`src/rtl/receiver_controller.sv`:
```
// receiver_controller: UART receiver with 16x oversampling, selectable baud
// rate, a 4-byte first-word-fall-through receive FIFO and sticky error flags.
//
// state    | meaning
// ---------|----------------------------------------------------------
// ST_IDLE  | line idle, waiting for rx to go low
// ST_START | qualifying start bit, checked at mid-bit (8th tick)
// ST_DATA  | sampling 8 data bits LSB-first, one every 16 ticks
// ST_STOP  | checking stop bit at the 16th tick
// ST_BREAK | stop bit was low; waiting for line to return high
`timescale 1ns/1ps
module receiver_controller #(
  parameter int CLK_HZ     = 100_000_000,
  parameter int FIFO_DEPTH = 4
) (
  input  logic       clk,
  input  logic       reset,
  input  logic       ser_in,
  input  logic [1:0] S,
  input  logic       rd_en,
  input  logic       clr_err,
  output logic [7:0] data_out,
  output logic       rx_valid,
  output logic [2:0] rx_count,
  output logic       busy,
  output logic       frame_err,
  output logic       overrun
);

  localparam int DIV_00_RAW = CLK_HZ / (9600 * 16);
  localparam int DIV_01_RAW = CLK_HZ / (19200 * 16);
  localparam int DIV_10_RAW = CLK_HZ / (57600 * 16);
  localparam int DIV_11_RAW = CLK_HZ / (115200 * 16);
  localparam int DIV_00 = (DIV_00_RAW < 1) ? 1 : DIV_00_RAW;
  localparam int DIV_01 = (DIV_01_RAW < 1) ? 1 : DIV_01_RAW;
  localparam int DIV_10 = (DIV_10_RAW < 1) ? 1 : DIV_10_RAW;
  localparam int DIV_11 = (DIV_11_RAW < 1) ? 1 : DIV_11_RAW;
  // The slowest baud needs the widest counter.
  localparam int CNT_W  = $clog2(DIV_00 + 1);

  typedef enum logic [2:0] {
    ST_IDLE  = 3'd0,
    ST_START = 3'd1,
    ST_DATA  = 3'd2,
    ST_STOP  = 3'd3,
    ST_BREAK = 3'd4
  } state_t;

  state_t             state_q, state_d;
  logic               sync_ff1, rx;
  logic [1:0]         s_lat;
  logic [CNT_W-1:0]   tick_cnt;
  logic               tick;
  logic [3:0]         sample_cnt;
  logic [2:0]         bit_idx;
  logic [7:0]         shreg;

  logic               start_frame, mid_start, bit_end, push_req, frame_set;

  logic [7:0]         mem [4];
  logic [1:0]         wr_ptr, rd_ptr, rd_next;
  logic [2:0]         count, count_d;
  logic               pop, full, wr_ok, overrun_set;
  logic [7:0]         head_d;

  // Tick reload value for a given baud select.
  function automatic logic [CNT_W-1:0] div_load(input logic [1:0] sel);
    case (sel)
      2'b00:   div_load = CNT_W'(DIV_00 - 1);
      2'b01:   div_load = CNT_W'(DIV_01 - 1);
      2'b10:   div_load = CNT_W'(DIV_10 - 1);
      default: div_load = CNT_W'(DIV_11 - 1);
    endcase
  endfunction

  // Two-flop synchronizer on the serial line, idling high.
  always_ff @(posedge clk or posedge reset) begin
    if (reset) begin
      sync_ff1 <= 1'b1;
      rx       <= 1'b1;
    end else begin
      sync_ff1 <= ser_in;
      rx       <= sync_ff1;
    end
  end

  // FSM state register.
  always_ff @(posedge clk or posedge reset) begin
    if (reset) state_q <= ST_IDLE;
    else       state_q <= state_d;
  end

  // FSM next-state logic.
  always_comb begin
    state_d = state_q;
    case (state_q)
      ST_IDLE:  if (!rx) state_d = ST_START;
      ST_START: if (mid_start) state_d = rx ? ST_IDLE : ST_DATA;
      ST_DATA:  if (bit_end && bit_idx == 3'd7) state_d = ST_STOP;
      ST_STOP:  if (bit_end) state_d = rx ? ST_IDLE : ST_BREAK;
      ST_BREAK: if (rx) state_d = ST_IDLE;
      default:  state_d = ST_IDLE;
    endcase
  end

  // FSM outputs and per-cycle strobes.
  always_comb begin
    busy        = (state_q != ST_IDLE);
    tick        = (state_q != ST_IDLE) && (tick_cnt == '0);
    start_frame = (state_q == ST_IDLE) && !rx;
    mid_start   = (state_q == ST_START) && tick && (sample_cnt == 4'd7);
    bit_end     = tick && (sample_cnt == 4'd15);
    push_req    = (state_q == ST_STOP) && bit_end && rx;
    frame_set   = (state_q == ST_STOP) && bit_end && !rx;
  end

  // Baud tick down-counter, baud latch and bit sampling datapath.
  always_ff @(posedge clk or posedge reset) begin
    if (reset) begin
      s_lat      <= 2'b00;
      tick_cnt   <= '0;
      sample_cnt <= 4'd0;
      bit_idx    <= 3'd0;
      shreg      <= 8'h00;
    end else begin
      if (state_q == ST_IDLE) begin
        // Divider restarts as the frame begins, using the freshly latched rate.
        tick_cnt <= start_frame ? div_load(S) : '0;
      end else if (tick_cnt == '0) begin
        tick_cnt <= div_load(s_lat);
      end else begin
        tick_cnt <= tick_cnt - 1'b1;
      end

      if (start_frame) s_lat <= S;

      if (start_frame || mid_start) sample_cnt <= 4'd0;
      else if (tick)                sample_cnt <= sample_cnt + 4'd1;

      if (mid_start) bit_idx <= 3'd0;
      else if (state_q == ST_DATA && bit_end) bit_idx <= bit_idx + 3'd1;

      if (state_q == ST_DATA && bit_end) shreg <= {rx, shreg[7:1]};
    end
  end

  // FIFO pointer, occupancy and next-head computation.
  always_comb begin
    pop         = rd_en && (count != 3'd0);
    full        = (count == 3'(FIFO_DEPTH));
    wr_ok       = push_req && (!full || pop);
    overrun_set = push_req && full && !pop;
    count_d     = count + {2'b00, wr_ok} - {2'b00, pop};
    rd_next     = pop ? rd_ptr + 2'd1 : rd_ptr;
    head_d      = data_out;
    if (count_d != 3'd0) begin
      if (wr_ok && wr_ptr == rd_next) head_d = shreg;
      else                            head_d = mem[rd_next];
    end
  end

  // FIFO storage, pointers and registered fall-through head.
  always_ff @(posedge clk or posedge reset) begin
    if (reset) begin
      for (int i = 0; i < 4; i++) mem[i] <= 8'h00;
      wr_ptr   <= 2'd0;
      rd_ptr   <= 2'd0;
      count    <= 3'd0;
      data_out <= 8'h00;
    end else begin
      if (wr_ok) begin
        mem[wr_ptr] <= shreg;
        wr_ptr      <= wr_ptr + 2'd1;
      end
      rd_ptr   <= rd_next;
      count    <= count_d;
      data_out <= head_d;
    end
  end

  // Sticky error flags; a set in the same cycle as clr_err wins.
  always_ff @(posedge clk or posedge reset) begin
    if (reset) begin
      frame_err <= 1'b0;
      overrun   <= 1'b0;
    end else begin
      if (frame_set)    frame_err <= 1'b1;
      else if (clr_err) frame_err <= 1'b0;
      if (overrun_set)  overrun <= 1'b1;
      else if (clr_err) overrun <= 1'b0;
    end
  end

  assign rx_valid = (count != 3'd0);
  assign rx_count = count;

endmodule

```
`config.mk`:
```
export PLATFORM = asap7
export DESIGN_NAME = receiver_controller
export DESIGN_NICKNAME = d
export VERILOG_FILES = /design/src/rtl/receiver_controller.sv
export SDC_FILE = /design/constraint.sdc
export NUM_CORES = 1
export LEC_CHECK = 0
export ABC_AREA = 1
export BUFFER_PORTS_ARGS = -buffer_cell BUFx2_ASAP7_75t_R
export CORE_MARGIN = 2
export CORE_UTILIZATION = 25
export CORNER = TC
export DETAILED_ROUTE_END_ITERATION = 10
export PLACE_DENSITY = 0.47
export SKIP_LAST_GASP = 1
export SYNTH_ARGS = -nofsm -noshare
export SYNTH_HDL_FRONTEND = slang
export SYNTH_SLANG_ARGS = --single-unit
```
`constraint.sdc`:
```
# times in ps, capacitances in fF
create_clock -name clk -period 990 [get_ports clk]
set_input_delay 198 -clock clk [delete_from_list [all_inputs] [get_ports clk]]
set_output_delay 198 -clock clk [all_outputs]
set_load 1 [all_outputs]
```
* After elaboration in Yosys (flattened, before gate mapping)
Index checks and enable logic that the tools add are counted.
Storage, ports and cells: bits of input ports 7, RAM bits 0, bits in registers 81, output and inout bits 15, memory bits (read-only) 0, bits in latches 0, word-level logic and storage cells 109, memories kept 0
Operators by class: multipliers 0, multiplexer cells 28, $add $sub $neg 7, eq/ne operators 18, reduce and logical (&&, ||, !) cells 33, bitwise logic cells 2, shift-type cells 0, divide/modulo/power cells 0, order comparisons 3
Operator list (count):
- $pmux W10 S3 | 2
- $bwmux W32 | 1
- $mux W8 | 4
- $mux W10 | 3
- $mux W3 | 8
- $bmux W8 S2 | 1
- $demux W8 S2 | 1
- $logic_and A1 B1 Y1 | 16
- $pmux W3 S5 | 1
- $logic_not A10 Y1 | 1
- $ne A2 B2 Y1 const B | 5
- $sub A10 B1 Y10 const B | 1
- $eq A3 B3 Y1 const B | 3
- $reduce_bool A3 Y1 | 3
- $mux W4 | 2
- $reduce_bool A2 Y1 | 4
- $eq A3 B2 Y1 const B | 2
- $ge A3 B3 Y1 const B | 2
- $not A2 Y3 | 2
- $reduce_and A5 Y1 | 1
- $add A2 B1 Y2 const B | 2
- $add A4 B1 Y4 const B | 1
- $eq A2 B1 Y1 const B | 2
- $eq A2 B2 Y1 const B | 2
- 14 further kinds | 21

* Depth between registers and ports, before layout
word-level depth 9, depth in mapped cells 17, gate-level depth less buffers 17

* Worst setup path after synthesis
No wires, ideal clock.
path kind input-to-reg, start input port rd_en, end register data_out[0], path slack 450.0 ps, setup time 23.8 ps, cell stages on the path 14, data required time 966.2 ps, path buffers 0, arrival time 516.1 ps, cell sequence INVx1 AOI21x1 INVx1 NOR2x2 INVx5 AOI21x1 FAx1 XOR2x2 XOR2x2 NOR2x1 INVx1 AOI21x1 NAND2x1 NAND2x1
On the way: elaborated cells on any way between the ends 14, those cells by class add/sub (2); eq/ne (1); mux (5); bitwise (1); reduce/logical (5)
RTL lines:
- start, declared | RTL line 20 | input logic rd_en,
- $logic_and A1 B1 Y1 * | RTL line 149 | pop = rd_en && (count != 3'd0);
- $logic_or A1 B1 Y1 | RTL line 151 | wr_ok = push_req && (!full || pop);
- $logic_and A1 B1 Y1 | RTL line 151
- $add A3 B1 Y3 | RTL line 153 | count_d = count + {2'b00, wr_ok} - {2'b00, pop};
- $sub A3 B1 Y3 * | RTL line 153
- named net count_d[2] | RTL line 62 | logic [2:0] count, count_d;
- $reduce_bool A3 Y1 * | RTL line 156 | if (count_d != 3'd0) begin
- end signal, assigned | RTL line 169 | data_out <= 8'h00;
- end signal, assigned | RTL line 177 | data_out <= head_d;
- end, declared | RTL line 22 | output logic [7:0] data_out,
The timed path passes the listed nets; every way through them passes the cells marked *. The select of a mux whose other input is x is not followed. A chain may end at the register's enable or synchronous reset.

* Worst setup path after layout
start register tick_cnt[0], end register data_out[5]
On the way: cells in the longest elaborated chain, start to end 9, elaborated cells on any way between the ends 11, those cells by class add/sub (2); mux (1); reduce/logical (8)
Ends and longest elaborated chain:
- start, declared | RTL line 52 | logic [CNT_W-1:0] tick_cnt;
- start signal, assigned | RTL line 128 | tick_cnt <= start_frame ? div_load(S) : '0;
- start signal, assigned | RTL line 130 | tick_cnt <= div_load(s_lat);
- start signal, assigned | RTL line 132 | tick_cnt <= tick_cnt - 1'b1;
- $logic_not A10 Y1 | RTL line 109 | tick = (state_q != ST_IDLE) && (tick_cnt == '0);
- $logic_and A1 B1 Y1 | RTL line 109
- $logic_and A1 B1 Y1 | RTL line 112 | bit_end = tick && (sample_cnt == 4'd15);
- $logic_and A1 B1 Y1 (2 in series) | RTL line 113 | push_req = (state_q == ST_STOP) && bit_end && rx;
- $logic_and A1 B1 Y1 | RTL line 151
- $add A3 B1 Y3 | RTL line 153
- $sub A3 B1 Y3 | RTL line 153
- named net count_d[2] | RTL line 62
- $reduce_bool A3 Y1 | RTL line 156
The timed path passes the listed nets, and every way through them passes these cells.

==> results.json <==
{
  "wl_m3_um": 601,
  "htreeDepth": 3,
  "worstPathRequired_ps": 1036,
  "cts_tree": "done",
  "syn_to_final_growth_pct": 13.9,
  "cts.sinks": 81,
  "drive_gt1_frac": 0.140,
  "status": "finished, final reports clean",
  "postCtsSetupBuffers": 0,
  "hold_class": "register to register",
  "drt_first_pass_iters": 4,
  "p_leak_nw": 50.0,
  "clk_latency_ps": 65,
  "synth_flop_cell": "DFFASRHQNx1",
  "die-area_sq_um": 409,
  "yosys.area_share.adder": 0.00310,
  "avgSynthCellArea_sq_um": 0.140,
  "clk_pin_slew_ps": 24,
  "root_buffer": "BUFx4",
  "ys_ff_latch": 81,
  "ant_nets": 0,
  "tightest_slew_ps": 261,
  "cts_resized": 0,
  "setup_viol": 0,
  "cap_violations": 0,
  "dpl_cell_area_sq_um": 73.2,
  "synth_commonest_cells": "NOR2x1 (95), DFFASRHQNx1 (81), AO21x1 (55), INVx1 (55), NAND2x1 (37)",
  "finalInstanceArea_sq_um": 75.0,
  "multi_input_area_sq_um": 31.2,
  "fmax_ghz": 1.91,
  "maxSlewHeadroom": 0.185,
  "synth_warnings": 1,
  "crit_start": "tick_cnt[0]",
  "nets": 575,
  "yosysTopAreaCell": "DFFASRHQNx1",
  "grt_start_max_net_pins": 80,
  "synthCells": 469,
  "seq_area_frac_synth": 0.466,
  "wl_m2_um": 581,
  "layout_min_cycle_time_ps": 522,
  "worst_hold_startpoint": "sync_ff1",
  "async_flop_share": 1.00,
  "vias_per_cell": 6.10,
  "drt_iter0_markers": 86,
  "vias": 4202,
  "yosys.area_share.xor_xnor": 0.0367,
  "detail_route.wl_per_cell_um": 1.88,
  "synthSimpleGateAreaFrac": 0.293,
  "hpwl_um": 892,
  "core-area_sq_um": 257,
  "rows": 59,
  "drt_wl_total_mm": 1.30,
  "cts_buffer_depth": 2,
  "die_x_um": 20.2,
  "regToRegStartpoint": "tick_cnt[0]",
  "fin_hold_ws_ps": 46.7,
  "synthTopCellsByArea": "DFFASRHQNx1 (47%), NOR2x1 (13%), AO21x1 (7.3%), NAND2x1 (4.9%), AND3x1 (3.7%)",
  "endpoint_kind": "register",
  "num_antenna_cells": 0,
  "fillers": 1207,
  "register_area_sq_um": 30.7,
  "crit_type": "register to register",
  "numCtsBuffers": 9,
  "syn_area_sq_um": 65.9,
  "initial_core_util": 0.256,
  "drv_slew": 0,
  "synth_comb_area_leader": "simple AND/OR/NAND/NOR gates",
  "grt_pass1_wl_mm": 2.06,
  "pin_count": 22,
  "finalHoldViolCount": 0,
  "skew_ps": 4.31,
  "synth_top_cell_area_share": 0.466,
  "drc": 0,
  "grt_pass1_vias": 3928,
  "hold_buffers": 0,
  "synth-compound-area-share": 0.141,
  "finalSetupTns_ps": 0,
  "place.gp.congestion": 0.547,
  "grt_overflow": 0,
  "cp_max_fo": 8,
  "die_height_um": 20.2,
  "finalCritPeriodShare": 0.528,
  "powerDensity_mw_per_mm2": 4910,
  "total_power_mw": 0.368,
  "dr_wl_m4_um": 81,
  "io_buffer_count": 21,
  "vdd_drop_max_mv": 2.51,
  "synth_cell_type_count": 33,
  "rsz0062_at_grt": "false",
  "critPathLaunchType": "register",
  "grt_usage": 0.0389,
  "synth_most_common_cell": "NOR2x1",
  "crit_arrival_ps": 568
}
## flip-flops by register name, indices dropped and copies added (netlist names), 2 cells and up
signal,count
bit_idx,3
shreg,8
s_lat,2
rd_ptr,2
tick_cnt,10
state_q,3
mem,32
sample_cnt,4
data_out,8
rx_count,3
wr_ptr,2
## where the power goes
part           leakage, nW  internal, mW  switching (mW)
clock                 2.31        0.0329          0.0328
combinational         32.9        0.0757           0.109
sequential            14.8         0.104          0.0140
## cells in the final DEF, fill, tap and decap left out, types with 2 or more instances in the layout
cell,instances
OA211x2,2
OR3x1,21
INVx1,54
NOR2x1,95
NAND2x2,4
OAI21x1,8
AOI21x1,8
AND2x2,8
AO21x1,55
TIEHIx1,81
BUFx8,2
XOR2x2,8
NOR2x2,6
BUFx4,9
XNOR2x2,6
NAND2x1,37
BUFx2,22
INVx2,2
OA21x2,2
NAND3x1,3
DFFASRHQNx1,81
AND3x1,28
BUFx10,2
AO32x1,6
NOR3x1,3
AOI22x1,8
## worst max-delay path, stage by stage, from the launching register on
cell and delay [ps]:
DFFASRHQNx1 77, NAND2x2 29, NOR2x2 25, NAND2x2 23, NOR2x2 26, NAND3x2 29, NOR2x2 21, NOR2x2 22
INVx5 13, AOI21x1 25, FAx1 29, XOR2x2 41, XOR2x2 29, NOR2x1 16, INVx1 13, AOI21x1 46
NAND2x1 19, NAND2x1 14
## cells by family after synthesis
logic type	Yosys count
AO/OA/AOI/OAI	91
XOR/XNOR	15
adder cells (fa/ha/maj)	1
buffers and inverters	73
flip-flops	81
other	1
AND/OR/NAND/NOR	207
## final cells by class
class                           count  area share
Sequential cell                    81       0.409
Inverter                           58      0.0356
Tap cell                          118      0.0459
Multi-Input combinational cell    314       0.416
Tie cell                           81      0.0472
Clock inverter                      1    0.000972
Timing Repair Buffer               22      0.0216
Clock buffer                       14      0.0233
## through the flow
stage	util	setup WS [ps]	std cells
finish	0.292	468	689
global route	0.292	439	689
CTS	0.292	463	689
detailed placement	0.285	401	674
global placement	0.285	415	674
floorplan	-	450	549
## final timing paths
kind	to	slack, ps	depth (start not counted)
min in group asynchronous	sync_ff1	128	2
worst max register to register	data_out[5]	468	17
max in group asynchronous	mem[26]	722	3
worst max-delay path	data_out[5]	468	17
worst min register to register	rx	47	1
worst min-delay path	rx	47	1
## per-layer routing
layer  GRT usage  vias up  part of all wire
M7             0        -                 0
M6             0        0                 0
M5        0.0144        0             0.025
M4        0.0100       24             0.063
M3        0.0728      149              0.46
M2        0.0935     2413              0.45
M1             -     1616                 -
Note: power is estimated with default switching activity, not from simulation.
